[src/rtl/mem_port_arbiter.sv]
// Arbitrates one backing-memory port between instruction fetch (read-only) and the
// data side, one outstanding transaction at a time, with D priority and I anti-starvation.
module mem_port_arbiter #(
    parameter int ADDR_W       = 32,
    parameter int DATA_W       = 32,
    parameter int STARVE_LIMIT = 4
) (
    input  logic                  clk,
    input  logic                  reset,
    input  logic                  i_req,
    input  logic [ADDR_W-1:0]     i_addr,
    output logic                  i_ack,
    output logic [DATA_W-1:0]     i_rdata,
    input  logic                  d_req,
    input  logic [DATA_W/8-1:0]   d_we,
    input  logic [ADDR_W-1:0]     d_addr,
    input  logic [DATA_W-1:0]     d_wdata,
    output logic                  d_ack,
    output logic [DATA_W-1:0]     d_rdata,
    output logic                  mem_req_valid,
    input  logic                  mem_req_ready,
    output logic [ADDR_W-1:0]     mem_req_addr,
    output logic [DATA_W/8-1:0]   mem_req_we,
    output logic [DATA_W-1:0]     mem_req_wdata,
    input  logic                  mem_resp_valid,
    input  logic [DATA_W-1:0]     mem_resp_data,
    output logic                  stall,
    output logic                  proto_err
);

    localparam int         MASK_W     = DATA_W / 8;
    localparam logic [3:0] STARVE_MAX = 4'(STARVE_LIMIT);

    typedef enum logic [1:0] {
        IDLE  = 2'd0,
        ISSUE = 2'd1,
        WAIT  = 2'd2,
        ACK   = 2'd3
    } state_t;

    state_t              state;
    state_t              state_nx;
    logic [3:0]          starve_cnt;
    logic                owner_d;
    logic [DATA_W-1:0]   rdata_lat;
    logic                grant_any;
    logic                grant_i;

    // Fetch wins when it has been starved long enough, or when data is not asking.
    assign grant_any = i_req | d_req;
    assign grant_i   = i_req & ((starve_cnt >= STARVE_MAX) | ~d_req);

    always_ff @(posedge clk or negedge reset) begin
        if (!reset) begin
            state <= IDLE;
        end else begin
            state <= state_nx;
        end
    end

    always_comb begin
        state_nx = state;
        case (state)
            IDLE:    if (grant_any) state_nx = ISSUE;
            ISSUE:   if (mem_req_ready) state_nx = (mem_req_we != '0) ? ACK : WAIT;
            WAIT:    if (mem_resp_valid) state_nx = ACK;
            ACK:     state_nx = IDLE;
            default: state_nx = IDLE;
        endcase
    end

    // Grant: latch the winning request; it stays frozen until the transaction retires.
    always_ff @(posedge clk or negedge reset) begin
        if (!reset) begin
            owner_d       <= 1'b1;
            starve_cnt    <= '0;
            mem_req_addr  <= '0;
            mem_req_we    <= '0;
            mem_req_wdata <= '0;
        end else if (state == IDLE && grant_any) begin
            owner_d <= ~grant_i;
            if (grant_i) begin
                starve_cnt    <= '0;
                mem_req_addr  <= i_addr;
                mem_req_we    <= {MASK_W{1'b0}};
                mem_req_wdata <= '0;
            end else begin
                if (i_req && starve_cnt < STARVE_MAX) begin
                    starve_cnt <= starve_cnt + 4'd1;
                end
                mem_req_addr  <= d_addr;
                mem_req_we    <= d_we;
                mem_req_wdata <= d_wdata;
            end
        end
    end

    // Response capture; cleared at grant so writes return zero load data.
    always_ff @(posedge clk or negedge reset) begin
        if (!reset) begin
            rdata_lat <= '0;
        end else if (state == IDLE && grant_any) begin
            rdata_lat <= '0;
        end else if (state == WAIT && mem_resp_valid) begin
            rdata_lat <= mem_resp_data;
        end
    end

    always_ff @(posedge clk or negedge reset) begin
        if (!reset) begin
            proto_err <= 1'b0;
        end else if (mem_resp_valid && state != WAIT) begin
            proto_err <= 1'b1;
        end
    end

    assign mem_req_valid = (state == ISSUE);
    assign i_ack         = (state == ACK) & ~owner_d;
    assign d_ack         = (state == ACK) & owner_d;
    assign i_rdata       = i_ack ? rdata_lat : '0;
    assign d_rdata       = d_ack ? rdata_lat : '0;
    assign stall         = (i_req & ~i_ack) | (d_req & ~d_ack);

endmodule

[config.mk]
export PLATFORM = ihp-sg13g2
export DESIGN_NAME = mem_port_arbiter
export DESIGN_NICKNAME = d
export VERILOG_FILES = /design/src/rtl/mem_port_arbiter.sv
export SDC_FILE = /design/constraint.sdc
export NUM_CORES = 1
export LEC_CHECK = 0
export BUFFER_PORTS_ARGS = -buffer_cell sg13g2_buf_2
export CORE_ASPECT_RATIO = 0.5
export CORE_UTILIZATION = 31
export CTS_CLUSTER_SIZE = 5
export DETAILED_ROUTE_END_ITERATION = 8
export GPL_TIMING_DRIVEN = 0
export PLACE_DENSITY = 0.65
export SETUP_SLACK_MARGIN = 0.2
export SLEW_MARGIN = 20
export SYNTH_ARGS = -nofsm -noshare
export SYNTH_HDL_FRONTEND = slang
export SYNTH_SLANG_ARGS = --single-unit
[constraint.sdc]
create_clock -name clk -period 1.99 [get_ports clk]
set_input_delay 0.398 -clock clk [delete_from_list [all_inputs] [get_ports clk]]
set_output_delay 0.398 -clock clk [all_outputs]
set_load 0.01 [all_outputs]
[ihp-sg13g2_excerpts/config.mk]
# Some lines of ihp-sg13g2/config.mk
# A value set with ?= is a default, which the design's own settings replace.
export DONT_USE_CELLS += \
sg13g2_lgcp_1 \
sg13g2_sighold \
sg13g2_slgcp_1 \
sg13g2_dfrbp_2
export MIN_ROUTING_LAYER    ?= Metal2
export MAX_ROUTING_LAYER    ?= Metal5
[ihp-sg13g2_excerpts/tech.lef]
# Some lines of ihp-sg13g2/lef/sg13g2_tech.lef
LAYER Metal2
  TYPE ROUTING ;
  DIRECTION VERTICAL ;
  PITCH 0.48 ;
  WIDTH 0.20 ;
END Metal2
LAYER Metal3
  TYPE ROUTING ;
  DIRECTION HORIZONTAL ;
  PITCH 0.42 ;
  WIDTH 0.20 ;
END Metal3
LAYER Metal4
  TYPE ROUTING ;
  DIRECTION VERTICAL ;
  PITCH 0.48 ;
  WIDTH 0.20 ;
END Metal4
LAYER Metal5
  TYPE ROUTING ;
  DIRECTION HORIZONTAL ;
  PITCH 0.42 ;
  WIDTH 0.20 ;
END Metal5
# Some lines of ihp-sg13g2/lef/sg13g2_stdcell.lef
SITE CoreSite
  CLASS CORE ;
  SIZE 0.48 BY 3.78 ;
END CoreSite
[ihp-sg13g2_excerpts/setRC.tcl]
# Some lines of ihp-sg13g2/setRC.tcl
# kohm/um and pF/um, for estimates until the routed wires are extracted.
set_layer_rc -layer Metal2 -resistance 2.53519E-03 -capacitance 1.69121E-04
set_layer_rc -layer Metal3 -resistance 1.54329E-03 -capacitance 1.82832E-04
set_layer_rc -layer Metal4 -resistance 6.31424E-04 -capacitance 1.66454E-04
set_layer_rc -layer Metal5 -resistance 6.84051E-04 -capacitance 8.57431E-05
set_wire_rc -signal -resistance 2.07259E-03 -capacitance 1.73072E-04
set_wire_rc -clock -resistance 2.48603E-03 -capacitance 1.44812E-04
[ihp-sg13g2_excerpts/cells.lib]
/* Excerpt of the cell library that the flow read, with its values unchanged. It holds, for a
   selection of cell families, the type with the most total area after synthesis of run 1. Some
   cells of the worst setup path after layout of run 1 are included. Delay tables are given for some
   arcs of that path. The other tables are samples, cut to their first index points. Other cells,
   attributes and tables are omitted. */
/* ihp-sg13g2/lib/sg13g2_stdcell_typ_1p20V_25C.lib */
library (sg13g2_stdcell_typ_1p20V_25C) {
  delay_model : table_lookup;
  capacitive_load_unit (1,pf);
  leakage_power_unit : "1pW";
  time_unit : "1ns";
  voltage_unit : "1V";
  nom_temperature : 25;
  nom_voltage : 1.2;
  operating_conditions (sg13g2_stdcell_typ_1p20V_25C) {
    process : 1;
    temperature : 25;
    voltage : 1.2;
  }
  power_lut_template (POWER_7x7ds1) {
    variable_1 : input_transition_time;
    variable_2 : total_output_net_capacitance;
  }
  lu_table_template (TIMING_DELAY_7x7ds1) {
    variable_1 : input_net_transition;
    variable_2 : total_output_net_capacitance;
  }
  power_lut_template (passive_POWER_7x1ds1) {
    variable_1 : input_transition_time;
  }
  cell (sg13g2_a21o_1) {
    area : 12.7008;
    cell_leakage_power : 158.296;
    pin (X) {
      direction : "output";
      function : "((A1*A2)+B1)";
      max_capacitance : 0.3;
    }
    pin (A1) {
      direction : "input";
      capacitance : 0.00271758;
      rise_capacitance : 0.00270998;
      fall_capacitance : 0.00272519;
    }
    pin (A2) {
      direction : "input";
      capacitance : 0.00280734;
      rise_capacitance : 0.00285139;
      fall_capacitance : 0.00276328;
    }
    pin (B1) {
      direction : "input";
      capacitance : 0.00263163;
      rise_capacitance : 0.00269596;
      fall_capacitance : 0.00256731;
    }
  }
  cell (sg13g2_and2_1) {
    area : 9.072;
    cell_leakage_power : 137.61;
    pin (X) {
      direction : "output";
      function : "(A*B)";
      max_capacitance : 0.3;
    }
    pin (A) {
      direction : "input";
      capacitance : 0.00254256;
      rise_capacitance : 0.00254437;
      fall_capacitance : 0.00254074;
    }
    pin (B) {
      direction : "input";
      capacitance : 0.00253612;
      rise_capacitance : 0.0025895;
      fall_capacitance : 0.00248274;
    }
  }
  cell (sg13g2_buf_2) {
    area : 9.072;
    pin (X) {
      direction : "output";
      function : "A";
      max_capacitance : 0.6;
      timing () {
        related_pin : "A";
        timing_sense : positive_unate;
        timing_type : combinational;
        cell_rise (TIMING_DELAY_7x7ds1) {
          index_1 ("0.0186, 0.0966, 0.174, 0.3294, 0.6408, 1.263, 2.5074");
          index_2 ("0.001, 0.0468, 0.078, 0.1296, 0.216, 0.36, 0.6");
          values ( \
            "0.0560683, 0.126202, 0.169967, 0.241918, 0.362315, 0.562233, 0.895548", \
            "0.0935084, 0.164723, 0.20844, 0.280341, 0.400506, 0.601202, 0.934418", \
            "0.117733, 0.190429, 0.234213, 0.306203, 0.42641, 0.626761, 0.960431", \
            "0.152792, 0.229717, 0.272788, 0.344359, 0.46425, 0.664215, 0.997503", \
            "0.200937, 0.287749, 0.330368, 0.401223, 0.520785, 0.719891, 1.05289", \
            "0.26609, 0.368462, 0.411913, 0.48229, 0.601108, 0.800279, 1.13212", \
            "0.354724, 0.48041, 0.528316, 0.600564, 0.719995, 0.917843, 1.24889" \
          );
        }
      }
    }
    pin (A) {
      direction : "input";
      capacitance : 0.00261926;
      rise_capacitance : 0.002663;
      fall_capacitance : 0.00257552;
    }
  }
  cell (sg13g2_dfrbpq_1) {
    area : 48.9888;
    cell_leakage_power : 510.516;
    pin (Q) {
      direction : "output";
      function : "IQ";
      max_capacitance : 0.3;
      timing () {
        related_pin : "CLK";
        timing_sense : non_unate;
        timing_type : rising_edge;
        cell_rise (TIMING_DELAY_7x7ds1) {
          index_1 ("0.0186, 0.0966, 0.174, 0.3294, 0.6408, 1.263, 2.5074");
          index_2 ("0.001, 0.0234, 0.039, 0.0648, 0.108, 0.18, 0.3");
          values ( \
            "0.156312, 0.221556, 0.264872, 0.336742, 0.456284, 0.655461, 0.98727", \
            "0.193883, 0.259702, 0.303134, 0.374646, 0.494267, 0.693571, 1.02603", \
            "0.219552, 0.28525, 0.328671, 0.400172, 0.519756, 0.718981, 1.05283", \
            "0.258003, 0.323679, 0.367198, 0.438686, 0.558207, 0.75734, 1.0894", \
            "0.313349, 0.378983, 0.422406, 0.494019, 0.613563, 0.812697, 1.14462", \
            "0.389671, 0.455303, 0.498808, 0.570266, 0.689911, 0.889149, 1.22102", \
            "0.492522, 0.55849, 0.601935, 0.673454, 0.793027, 0.992345, 1.32417" \
          );
        }
      }
    }
    pin (CLK) {
      direction : "input";
      capacitance : 0.00276968;
      rise_capacitance : 0.00296935;
      fall_capacitance : 0.00253673;
      internal_power () {
        rise_power (passive_POWER_7x1ds1) {
          index_1 ("0.0186, 0.0966");
          values ( \
            "0.0110468, 0.0106605" \
          );
        }
      }
    }
    pin (D) {
      direction : "input";
      capacitance : 0.00141962;
      rise_capacitance : 0.00140953;
      fall_capacitance : 0.00142972;
    }
    pin (RESET_B) {
      direction : "input";
      capacitance : 0.00508666;
      rise_capacitance : 0.00509659;
      fall_capacitance : 0.00507838;
    }
    ff (IQ,IQN) {
      clear : "RESET_B'";
      clocked_on : "CLK";
      next_state : "D";
    }
  }
  cell (sg13g2_mux2_1) {
    area : 18.144;
    cell_leakage_power : 246.339;
    pin (X) {
      direction : "output";
      function : "(!S*A0)+(S*A1)";
      max_capacitance : 0.3;
      internal_power () {
        related_pin : "S";
        rise_power (POWER_7x7ds1) {
          index_1 ("0.0186, 0.0966");
          index_2 ("0.001, 0.0234, 0.039");
          values ( \
            "0.00907677, 0.00945737, 0.00948487", \
            "0.00898543, 0.00934673, 0.00940513" \
          );
        }
      }
    }
    pin (A0) {
      direction : "input";
      capacitance : 0.00278055;
      rise_capacitance : 0.00282301;
      fall_capacitance : 0.00273808;
    }
    pin (A1) {
      direction : "input";
      capacitance : 0.00288461;
      rise_capacitance : 0.0029269;
      fall_capacitance : 0.00284232;
    }
    pin (S) {
      direction : "input";
      capacitance : 0.00505031;
      rise_capacitance : 0.00509659;
      fall_capacitance : 0.00500403;
    }
  }
}
Word-level counts from Yosys, hierarchy flattened
Index checks and enable logic that the tools add are counted.
- flip-flop bits (word level): 108
- input bits: 138
- output and inout bits: 137
- ROM bits: 0
- bits in writable memories: 0
- bits in latches: 0
- logic and storage cells: 55
- memories kept: 0
- reduce and logical (&&, ||, !) cells: 10
- order comparisons: 2
- div/mod/pow operators: 0
- eq/ne operators: 7
- multiplexer cells: 14
- $mul: 0
- bitwise logic cells: 13
- shift-type cells: 0
- $add $sub $neg: 1
- operators with widths (kind ; count):
    $mux W32 ; 6
    $mux W4 ; 3
    $pmux W2 S4 ; 1
    $mux W2 ; 3
    $ne A2 B2 Y1 const B ; 3
    $and A1 B1 Y1 ; 5
    $not A1 Y1 ; 5
    $add A4 B1 Y4 const B ; 1
    $eq A2 B2 Y1 const B ; 2
    $ge A4 B3 Y1 const B ; 1
    $logic_and A1 B1 Y1 ; 4
    $lt A4 B3 Y1 const B ; 1
    $reduce_bool A2 Y1 ; 2
    $reduce_bool A4 Y1 ; 1
    $or A1 B1 Y1 ; 3
    $reduce_and A3 Y1 ; 1
    $eq A2 B1 Y1 const B ; 1
    $logic_not A2 Y1 ; 1
    $ne A2 B1 Y1 const B ; 1
    $reduce_and A2 Y1 ; 1
    $mux W1 ; 1

Longest topological paths before layout
Gate-level depths: netlist of run 1.
- depth in word-level cells: 5
- mapped depth: 7
- depth with buffers taken out: 4

Worst setup path after synthesis of run 1
Ideal clock, no wire load.
- kind: input-to-reg
- start point: input d_req
- end point: register mem_req_addr[0]
- path buffers: 2
- setup slack: 843 ps
- library setup time: 122 ps
- stages on the path: 6
- data arrival time: 1025 ps
- cells stage by stage: nand2b_2 o21ai_1 buf_8 buf_16 mux2_1 mux2_1
- word-level cells in the longest chain between the ends: 4
- elaborated cells between the ends (all ways): 6
- those cells by class: 1 x mux; 4 x bitwise; 1 x reduce/logical
- ends and longest elaborated chain (element ; RTL line ; source):
    from (decl) ; 14 ; input logic d_req,
    $not A1 Y1 ; 51 ; assign grant_i = i_req & ((starve_cnt >= STARVE_MAX) | ~d_req);
    $or A1 B1 Y1 ; 51 ;
    $and A1 B1 Y1 ; 51 ;
    $mux W32 ; 82 ; if (grant_i) begin
    to (signal assigned) ; 84 ; mem_req_addr <= i_addr;
    to (signal assigned) ; 91 ; mem_req_addr <= d_addr;
    to (decl) ; 22 ; output logic [ADDR_W-1:0] mem_req_addr,
Several ways; a longest one is shown, not always the timed one.
A chain may end at the register's enable or synchronous reset.

Final worst setup path of run 1
- start point: register state[0]
- end point: output d_rdata[24]
- word-level cells in the longest chain between the ends: 3
- ends and longest elaborated chain (element ; RTL line ; source):
    from (decl) ; 41 ; state_t state;
    from (signal assigned) ; 57 ; state <= state_nx;
    $eq A2 B2 Y1 ; 119 ; assign d_ack = (state == ACK) & owner_d;
    $and A1 B1 Y1 ; 119 ;
    $mux W32 ; 121 ; assign d_rdata = d_ack ? rdata_lat : '0;
    to (decl) ; 19 ; output logic [DATA_W-1:0] d_rdata,
Every way passes these cells.

Cells and area after synthesis of run 1, for the excerpt's cell types
- instances and area (library cell ; count ; total area (µm²)):
    dfrbpq_1 ; 108 ; 5290.8
    mux2_1 ; 64 ; 1161.2
    and2_1 ; 98 ; 889.1
    a21o_1 ; 34 ; 431.8
    buf_2 ; 11 ; 99.8
    types not in the excerpt (21) ; 168 ; 1738.2
    all cells ; 483 ; 9610.9

Cell delays on the worst setup path of the routed design of run 1
Loads are pin plus wire capacitance. Wire resistance can move a delay away from a plain table lookup.
- kind: reg-to-output
- clock arrival at the launching flip-flop: 0.2906 ns
- arcs (library cell ; pins ; edge in and out ; wire delay to the input (ns) ; input transition (ns) ; fanout ; load (pF) ; cell delay (ns)):
    dfrbpq_1 ; CLK -> Q ; rise -> rise ; 0.0000 ; 0.0285 ; 4 ; 0.0201 ; 0.2166
    inv_1 ; A -> Y ; rise -> fall ; 0.0002 ; 0.0888 ; 4 ; 0.0165 ; 0.0897
    nor3_1 ; B -> Y ; fall -> rise ; 0.0001 ; 0.0708 ; 1 ; 0.0062 ; 0.1349
    buf_4 ; A -> X ; rise -> rise ; 0.0001 ; 0.1159 ; 7 ; 0.0363 ; 0.1493
    buf_2 ; A -> X ; rise -> rise ; 0.0004 ; 0.0540 ; 3 ; 0.0174 ; 0.0981
    buf_4 ; A -> X ; rise -> rise ; 0.0002 ; 0.0464 ; 8 ; 0.0362 ; 0.1141
    and2_1 ; B -> X ; rise -> rise ; 0.0012 ; 0.0517 ; 1 ; 0.0058 ; 0.0989
    buf_2 ; A -> X ; rise -> rise ; 0.0001 ; 0.0372 ; 1 ; 0.0158 ; 0.0876
- data arrival time: 1.2823 ns
- required time: 1.5920 ns
- setup slack: 0.3097 ns

==> metrics.txt, run 1 <==
Clock Latency Late Sink=around 300 ps; DP Worst Slack=257 ps; Finish-stage setup viols=0; library cells used by synthesis=26; Antenna diodes=0; Post-Syn Area per Cell=between 15 and 20 um^2; FP Rows=32; number of max-fanout violations in the final report=1; CP endpoint kind=output pin; Peak VDD IR=6440 uV; DR vias=around 4600; largest net degree at the start of global routing=17; tap cells=0; Synth Flop Type=dfrbpq_1; DP Area=between 10000 and 15000 um^2; Net Count, Synth=~620; mapped cell area=9610 um^2; all-layer global routing usage=~7.6%; fin cells=just over 800; Final Cell Area=around 13000 um^2; synthesized instance count=483; Max Transition Viols Final=0; RSZ-0062 raised after global routing=yes; share of the synthesized area in the top cell type=55.1%; number of DRC markers in iteration 0=273; drc violations=0; ANT nets after route=0; initial core utilization=a little under a third; power density cells=around 700 nW/um^2; vias in the first global route=4777; share of cells above drive strength 1=40.3%; hold worst-path end=mem_req_wdata[24]$_DFFE_PN0P_; fin crit share=a little over four fifths; CTS tree=built; TritonCTS buffer count=17; synthesized flop and latch total=between 100 and 150; measured slew at the worst slew-check pin=approximately 330 ps; Hold Vio Cnt, Final=0; total iterations of the first detailed-routing run=4; Sum Neg Setup Slack=0 ps; I/O Buffers=roughly 270; Critical Path Start=state[0]$_DFFE_PN0P_; failing checks=max-fanout violations; first-pass GRT wire length=a little under 40 mm; Final Wtd Congestion=around 0.5; gr ovfl total=0; RR Endpoint=mem_req_wdata[25]$_DFFE_PN0P_; FF-to-FF path depth=9; Crit Reg-Reg Startpoint=starve_cnt[2]$_DFFE_PN0P_; Layout fillers=1816; Area Growth Syn to Fin=38.1%; clock sinks=approximately 110; I/O Pins=between 200 and 300; Root Buffer=buf_8; DIE AREA=roughly 45000 um^2; Hold Path Origin=d_wdata[24]; final net count=~970; maximum clock insertion buffer count=2; height of the die=160 um; fmax=595 MHz; Yosys warnings=1; Max Cap Viol=0; Setup CP Type=flop to output pin; Lkg Pwr=1150 nW; sequential fraction of the synthesis area=between 50% and 60%; antenna violations before repair=0; vias per cell=around 5.6; Die W=approximately 280 um; Slew headroom=86.7%; Crit path arrival time=around 1300 ps; HP Class=input pin to flop; fin crit period=1680 ps; R2R setup slack=roughly 500 ps; H-Tree Depth=4; Startpoint Class=flop; setup ws final=between 300 and 400 ps; Inst Count DP=between 800 and 900; status=finished with violations; total core area=about 30000 um^2; wire per inst=32.4 um; Post-Route WL=roughly 27 mm; Min Hold Slack=265 ps; post-detail-place hpwl=22.2 mm; WP data required=around 1600 ps; Worst Path Max Fanout=8; Area contributors post-synth=dfrbpq_1, mux2_1, and2_1; CTS clock-pin slew for the worst setup and hold paths=approximately 30 ps; cell taking the most area after synthesis=dfrbpq_1; Setup Skew=roughly 4.7 ps; Hold Path Depth=3
layer usage:
metal | up-vias | routed length (um) | GRT usage (%)
Metal5 | - | 6 | 0
Metal4 | 2 | 376 | 0
Metal3 | 64 | 8570 | 8.91
Metal2 | 2206 | 17900 | 23.0
Metal1 | 2375 | - | -
stage by stage:
step                      utilization [%]  power (mW)
after global routing                 44.1        9.53
after CTS                            43.9        9.15
after floorplan                         -        6.05
after detailed placement             41.4        7.27
final                                44.1        9.09
after global placement               40.2        7.13
state kept, by name, indices dropped and copies added, names as in the netlist:
register and count:
mem_req_we 4, state 2, owner_d 1, mem_req_addr 32
rdata_lat 32, proto_err 1, starve_cnt 4, mem_req_wdata 32
worst max-delay path, stage by stage, from the launching register on:
cell      delay, ps
dfrbpq_1        220
inv_1            90
nor3_1          130
buf_4           150
buf_2           100
buf_4           110
and2_1          100
buf_2            90
cell families after synthesis:
kind of cell | count (synthesis) | share of synthesized area [%]
buffers and inverters | 76 | 9.18
muxes | 64 | 12.1
AOI/OAI and AO/OA | 77 | 8.61
DFF | 108 | 55.1
and+or+nand+nor | 158 | 15.1
Yosys cell counts (3+ instances only):
master and instances:
buf_4 5, inv_1 41, buf_8 12, nand3_1 37, dfrbpq_1 108, o21ai_1 41, nand2b_1 4, nand2_1 3
and2_1 98, buf_16 4, buf_1 3, nor2_2 3, a21o_1 34, buf_2 11, mux2_1 64
timing repair:
item                                    in CTS  in global routing
setup buffers                                0                  2
hold buffers                                 0                  0
endpoints found under the setup margin       3                 47
gates resized for setup                      1                  9
power breakdown:
part / switching (mW) / total [mW] / internal [mW]
combinational: 1.20 / 2.57 / 1.37
sequential: 0.357 / 4.68 / 4.32
clock: 0.640 / 1.85 / 1.21
total: 2.20 / 9.09 / 6.90
area by class of cell:
class	instances	area [um^2]	share of cell area [%]
Buffer	35	664	5.00
Multi-Input combinational cell	299	3440	25.9
Timing Repair Buffer	325	2880	21.7
Inverter	41	223	1.68
Sequential cell	108	5290	39.9
Clock inverter	4	21.8	0.164
Clock buffer	17	749	5.65
cell usage in the layout, fill, tap and decap left out, drive strengths merged:
master    n
mux2     64
nand2     3
nor3      2
dfrbpq  108
nor4      1
and3      1
a221oi    1
or4       1
a21o     34
nand2b    5
and2     98
nor2      5
inv      45
nand3    37
or2       2
buf     377
nor2b     3
o21ai    41
a21oi     1
worst max path at each step:
stage / end / slack, ps / depth (start not counted)
2_1_floorplan: mem_req_addr[0]$_DFFE_PN0P_ / 840 / 6
3_3_place_gp: mem_req_addr[28]$_DFFE_PN0P_ / -30 / 1
3_5_place_dp: mem_req_wdata[25]$_DFFE_PN0P_ / 260 / 10
4_1_cts: d_rdata[24] / 200 / 7
5_1_grt: d_rdata[20] / 170 / 7
6_report: d_rdata[24] / 310 / 7
(Power assumes the default switching activity.)
==> run 2: changes to the inputs <==
--- a/config.mk
+++ b/config.mk
@@ -5,6 +5,7 @@
 export SDC_FILE = /design/constraint.sdc
 export NUM_CORES = 1
 export LEC_CHECK = 0
+export ABC_AREA = 1
 export BUFFER_PORTS_ARGS = -buffer_cell sg13g2_buf_2
 export CORE_ASPECT_RATIO = 0.5
 export CORE_UTILIZATION = 31
==> constraint.sdc (replaced) <==
create_clock -name clk -period 1.58 [get_ports clk]
set_input_delay 0.316 -clock clk [delete_from_list [all_inputs] [get_ports clk]]
set_output_delay 0.316 -clock clk [all_outputs]
set_load 0.01 [all_outputs]
==> run 2 against run 1 <==
Net effect:
- the flow still finishes with violations (max-fanout violations)
- largest power group unchanged
- critical path depth increased by 1
- core utilization increased by 1.2 points
- synthesized cell count increased by 43%
- register-to-register slack got worse by 230 ps
- largest cell class unchanged
- via count increased by 22%
- die area increased by 2.5%
- clock skew increased by 0.64 ps
- synthesized area increased by 3.1%
==> metrics.txt, run 2 <==
Die W=288 um (+1.3%); vias in the first global route=5555 (+16%); hold worst-path end=rdata_lat[4]$_DFFE_PN0P_; Inst Count DP=1016 (+26%); tap cells=0 (unchanged); Area contributors post-synth=dfrbpq_1, nand2_1, inv_1; Min Hold Slack=187 ps (-78.4 ps); I/O Pins=275 (unchanged); Final Wtd Congestion=0.477 (-2.4%); Worst Path Max Fanout=5 (-3); post-detail-place hpwl=23.7 mm (+7.0%); synthesized flop and latch total=108 (unchanged); CP endpoint kind=output pin; largest net degree at the start of global routing=17 (unchanged); share of the synthesized area in the top cell type=53.4% (-1.6 points); Startpoint Class=flop; synthesized instance count=690 (+43%); initial core utilization=31.5% (-0.50 points); fin crit period=between 1000 and 1500 ps; measured slew at the worst slew-check pin=265 ps (-68.2 ps); Post-Route WL=29.2 mm (+8.7%); most frequent cells in the layout=buf_2, nand2_1, inv_1; Crit Reg-Reg Startpoint=state[1]$_DFFE_PN0P_; library cells used by synthesis=20 (-23%); Crit path arrival time=1060 ps (-220 ps); RR Endpoint=rdata_lat[1]$_DFFE_PN0P_; share of cells above drive strength 1=38.3% (-2.0 points); Peak VDD IR=13200 uV (+100%); all-layer global routing usage=7.92% (+0.33 points); drc violations=0 (unchanged); Max Transition Viols Final=0 (unchanged); Antenna diodes=0 (unchanged); ANT nets after route=0 (unchanged); CTS clock-pin slew for the worst setup and hold paths=30 ps (about the same); status=finished with violations; cell taking the most area after synthesis=dfrbpq_1; Hold Path Origin=mem_resp_data[4]; Slew headroom=89.4% (+2.7 points); fin util=45.3% (+1.2 points); Net Count, Synth=828 (+33%); final net count=1193 (+24%); Final Cell Area=14300 um^2 (+7.6%); I/O Buffers=273 (-0.36%); clock sinks=108 (unchanged); most common library cells after synthesis=nand2_1, inv_1, dfrbpq_1, nor2_1, o21ai_1; power density cells=838 nW/um^2 (+22%); sequential fraction of the synthesis area=53.4% (-1.6 points); Top Registers=mem_req_addr x32, mem_req_wdata x32, rdata_lat x32; Lkg Pwr=1170 nW (+1.6%); vias per cell=5.38 (-4.0%); DR vias=5688 (+22%); FP Rows=33 (+3.1%); Clock Latency Late Sink=290 ps (about the same); WP data required=1260 ps (-330 ps); failing checks=max-fanout violations; first-pass GRT wire length=42.0 mm (+8.6%); DP Area=12800 um^2 (+2.6%); gr ovfl total=0 (unchanged); H-Tree Depth=4 (unchanged); most frequent cell after synthesis=nand2_1; TritonCTS buffer count=17 (unchanged); Sum Neg Setup Slack=0 ps (unchanged); antenna violations before repair=0 (unchanged); Finish-stage setup viols=0 (unchanged); number of DRC markers in iteration 0=282 (+3.3%); Yosys warnings=1 (unchanged); Setup Skew=5.35 ps (+0.640 ps); DIE AREA=46500 um^2 (+2.5%); number of max-fanout violations in the final report=1 (unchanged); HP Class=input pin to flop; Hold Vio Cnt, Final=0 (unchanged); Setup CP Type=flop to output pin; Post-Syn Area per Cell=14.4 um^2 (-28%); height of the die=161 um (+1.2%); Area Growth Syn to Fin=44.1%; Hold Path Depth=3 (unchanged); fin crit share=87.4%; R2R setup slack=270 ps (-230 ps); RSZ-0062 raised after global routing=yes; Root Buffer=buf_8; maximum clock insertion buffer count=2 (unchanged); Max Cap Viol=0 (unchanged); most common cell after layout, fill and taps aside=buf_2; fmax=724 MHz; FF-to-FF path depth=9 (unchanged); total iterations of the first detailed-routing run=5 (+1); CTS tree=built; mapped cell area=9910 um^2 (+3.1%); fin cells=1057 (+28%); total core area=31500 um^2 (+4.7%); wire per inst=27.6 um (-15%); Synth Flop Type=dfrbpq_1
-- run 2: cell count changes in the layout (fill, tap and decap cells not counted), moves of 28 or more --
cell	delta
and2_1	-98
mux2_1	-64
inv_1	+97
a21o_1	-31
nor2_2	+56
nand3_1	+28
nand2_1	+167
o21ai_1	+30
-- run 2: metal layers --
layer / vias to the layer above / routed length, um / track usage, %
Metal2: 2650 / 18700 / 23.6
Metal1: 2893 / - / -
Metal3: 145 / 9350 / 9.47
Metal5: - / 0 / 0
Metal4: 0 / 1150 / 0.130
-- run 2: cell type report --
type,instances,area (um^2)
fillers,1942,17200
flip-flops and latches,108,5290
multi-input cells,400,3410
repair buffers,346,3310
inverters,143,806
clock buffers,17,749
plain buffers,39,686
clock inverters,4,21.8
-- run 2: per-stage QoR --
step | power (mW) | setup slack [ps]
finish | 12.0 | 199
CTS | 11.8 | 178
global placement | 8.97 | -365
detailed placement | 9.18 | -24.9
global route | 12.6 | 120
floorplan | 7.57 | 537
-- run 2: critical path: stages, from the launching register on --
cell and delay (ps):
dfrbpq_2 190, nand2_2 70, nor2_2 90, inv_4 70, buf_1 80, buf_2 90
nand2_2 30, o21ai_1 50, buf_2 100
-- run 2: where the power goes --
group / switching, mW / internal [mW]
Combinational: 2.11 / 1.78
Clock: 0.820 / 1.52
Sequential: 0.319 / 5.41
-- run 2: logic make-up (layout without fill, tap and decap cells) --
family          after synthesis  in the layout  synth area share, %
buf+inv                     182            549                 14.2
compound gates               76             76                 7.07
simple gates                324            324                 25.3
flops                       108            108                 53.4
-- run 2: worst max-delay path by stage --
stage          slack (ps)                             to                  from  depth (start not counted)
6_report              200                          stall  state[1]$_DFFE_PN0P_                          8
5_1_grt               120                    i_rdata[31]  state[1]$_DFFE_PN0P_                          7
4_1_cts               180                          d_ack  state[0]$_DFFE_PN0P_                          8
3_5_place_dp          -20  mem_req_wdata[22]$_DFFE_PN0P_                 d_req                         10
3_3_place_gp         -370       rdata_lat[4]$_DFFE_PN0P_                 reset                          1
2_1_floorplan         540                    i_rdata[10]  state[1]$_DFFE_PN0P_                          5
-- run 2: repair_timing --
action                     in CTS  in global routing
pin swaps                       3                  4
resized for setup              49                 56
hold buffers                    0                  0
setup endpoints to repair      89                 81
setup buffers                  11                  7
gates cloned                    0                  0
==> run 3: changes to the inputs <==
--- a/config.mk
+++ b/config.mk
@@ -6,13 +6,14 @@
 export NUM_CORES = 1
 export LEC_CHECK = 0
 export ABC_AREA = 1
-export BUFFER_PORTS_ARGS = -buffer_cell sg13g2_buf_2
 export CORE_ASPECT_RATIO = 0.5
 export CORE_UTILIZATION = 31
 export CTS_CLUSTER_SIZE = 5
 export DETAILED_ROUTE_END_ITERATION = 8
+export DONT_BUFFER_PORTS = 1
 export GPL_TIMING_DRIVEN = 0
-export PLACE_DENSITY = 0.65
+export PLACE_DENSITY = 0.55
+export REMOVE_ABC_BUFFERS = 1
 export SETUP_SLACK_MARGIN = 0.2
 export SLEW_MARGIN = 20
 export SYNTH_ARGS = -nofsm -noshare
==> run 3 against run 2 <==
Net effect:
- the flow still finishes with violations (max-fanout violations)
- sequential cell count is the same
- count of clock-buffer cells in the layout unchanged
- clock skew increased by 7.9 ps
- setup slack worse by 39 ps
- final area shrank 18%
- via count is 21% lower
- combinational power fell by 26%
- sequential share of layout area rose by 8.4 points
- first-iteration DRC count decreased by 13%
- cell count shrank 30%
- highest routed layer unchanged
==> metrics.txt, run 3 (synthesis gave the netlist of run 2 again) <==
Setup CP Type=flop to output pin; all-layer global routing usage=7.08% (-0.84 points); share of cells above drive strength 1=18.8% (-20 points); WP data required=1260 ps (about the same); Startpoint Class=flop; tap cells=0 (unchanged); fmax=704 MHz (-2.8%); fin crit share=89.9% (+2.5 points); measured slew at the worst slew-check pin=248 ps (-16.9 ps); HP Class=input pin to flop; number of DRC markers in iteration 0=246 (-13%); CTS clock-pin slew for the worst setup and hold paths=30 ps (about the same); total iterations of the first detailed-routing run=6 (+1); sw frac=27.0% (-0.17 points); power density cells=973 nW/um^2 (+16%); vias per cell=6.06 (+13%); number of max-fanout violations in the final report=1 (unchanged); Final Cell Area=11600 um^2 (-18%); fin cells=745 (-30%); TritonCTS buffer count=17 (unchanged); Root Buffer=buf_8; Critical Path Start=state[1]$_DFFE_PN0P_; Clock power frac=20.8% (+1.2 points); drc violations=0 (unchanged); Area Growth Syn to Fin=17.5%; Int Power=8.27 mW (-5.1%); wire per inst=34.5 um (+25%); Crit path arrival time=1100 ps (+40 ps); post-detail-place hpwl=19.8 mm (-17%); fin util=37.0% (-8.4 points); DP Area=9690 um^2 (-24%); fin crit period=1420 ps (+39.1 ps); Slew headroom=90.1% (+0.67 points); Hold Vio Cnt, Final=0 (unchanged); antenna violations before repair=0 (unchanged); gr ovfl total=0 (unchanged); Post-Route WL=25.7 mm (-12%); DR vias=4511 (-21%); RR Endpoint=rdata_lat[30]$_DFFE_PN0P_; failing checks=max-fanout violations; Antenna diodes=0 (unchanged); Top Registers=mem_req_addr x32, mem_req_wdata x32, rdata_lat x32; H-Tree Depth=4 (unchanged); final net count=881 (-26%); Peak VDD IR=15700 uV (+20%); Crit Reg-Reg Startpoint=state[0]$_DFFE_PN0P_; I/O Buffers=0 (-100%); vias in the first global route=4512 (-19%); Hold Path Depth=2 (-1); Hold Path Origin=mem_resp_data[14]; Max Transition Viols Final=0 (unchanged); Worst Path Max Fanout=8 (+3); Final Wtd Congestion=0.473 (-0.78%); largest net degree at the start of global routing=109 (+92); most common cell after layout, fill and taps aside=nand2_1; Finish-stage setup viols=0 (unchanged); FP Rows=33 (unchanged); Setup Skew=13.3 ps (+7.92 ps); Die W=288 um (unchanged); height of the die=161 um (unchanged); initial core utilization=31.5% (unchanged); I/O Pins=275 (unchanged); Layout fillers=2019 (+4.0%); RSZ-0062 raised after global routing=yes; clock sinks=108 (unchanged); Psw=3.05 mW (-5.9%); Inst Count DP=706 (-31%); Lkg Pwr=1310 nW (+12%); Reg power frac=53.9% (+6.0 points); CTS tree=built; FF-to-FF path depth=13 (+4); first-pass GRT wire length=36.8 mm (-12%); Clock Latency Late Sink=300 ps (about the same); most frequent cells in the layout=nand2_1, inv_1, dfrbpq_1; hold worst-path end=rdata_lat[14]$_DFFE_PN0P_; CP endpoint kind=output pin; DIE AREA=46500 um^2 (unchanged); status=finished with violations; ANT nets after route=0 (unchanged); maximum clock insertion buffer count=2 (unchanged); Combinational Power Share=25.3% (-7.2 points); R2R setup slack=230 ps (-40 ps); total core area=31500 um^2 (unchanged); Max Cap Viol=0 (unchanged)
## run 3: changes by cell type in the layout (fill, tap and decap cells not counted), moves of 2 or more
cell / previous run / this run
buf_2: 285 / 5
buf_8: 20 / 18
nor2_1: 19 / 8
buf_16: 25 / 28
buf_4: 4 / 6
nor2_2: 59 / 70
buf_1: 68 / 33
## run 3: how the worst max path moves through the flow
stage / endpoint / slack [ps] / cells past startpoint
after floorplan: rdata_lat[0]$_DFFE_PN0P_ / -210 / 5
after global placement: mem_req_wdata[27]$_DFFE_PN0P_ / -1070 / 4
after detailed placement: rdata_lat[30]$_DFFE_PN0P_ / -760 / 12
after CTS: d_rdata[11] / 140 / 7
after global routing: d_rdata[24] / 60 / 7
final: d_rdata[24] / 160 / 7
## run 3: what timing repair did
| action | 4_1_cts | 5_1_grt |
|---|---|---|
| cloned | 0 | 0 |
| gates resized for setup | 137 | 36 |
| setup buffers | 7 | 11 |
| pin swaps | 8 | 13 |
| endpoints found under the hold margin | 0 | 0 |
| setup endpoints to repair | 143 | 121 |
| hold buffers | 0 | 0 |
## run 3: power by group through the flow
stage	clock [mW]	combinational (mW)	sequential (mW)
6_report	2.36	2.87	6.10
5_1_grt	2.51	3.20	6.19
4_1_cts	2.41	2.48	6.12
3_5_place_dp	0	1.95	6.14
3_3_place_gp	0	1.69	6.14
2_1_floorplan	0	1.29	5.87
## run 3: routing by layer
metal   GRT usage [%]  wire length [um]  share of wire (%)  vias up
Metal5              0                 0                  0        -
Metal4              0               649                2.5        0
Metal3           8.82              8490                 33      100
Metal2           20.8             16500                 64     2150
Metal1              -                 -                  -     2261
## run 3: area by class of cell
type | instances | area (um^2) | area share [%]
clock buffer | 17 | 749 | 6.44
clock inverter | 4 | 21.8 | 0.187
inverter | 143 | 802 | 6.89
multi-input combinational | 400 | 3460 | 29.7
sequential | 108 | 5290 | 45.5
timing repair buffer | 73 | 1320 | 11.3
## run 3: metrics by stage
| step | worst slack [ps] | hold WS (ps) | power [mW] | TNS (ps) |
|---|---|---|---|---|
| after floorplan | -212 | 265 | 7.16 | -13760 |
| after global placement | -1070 | 278 | 7.82 | -83650 |
| after detailed placement | -757 | 281 | 8.09 | -19480 |
| after CTS | 137 | 98.4 | 11.0 | 0 |
| after global routing | 57.9 | 65.6 | 11.9 | 0 |
| final | 160 | 113 | 11.3 | 0 |
## run 3: worst max-delay path, stage by stage, from the launching register on
cell	delay (ps)
dfrbpq_2	200
nand2_2	80
nor2_2	130
inv_2	60
buf_8	90
buf_16	80
buf_16	80
nor2_2	80
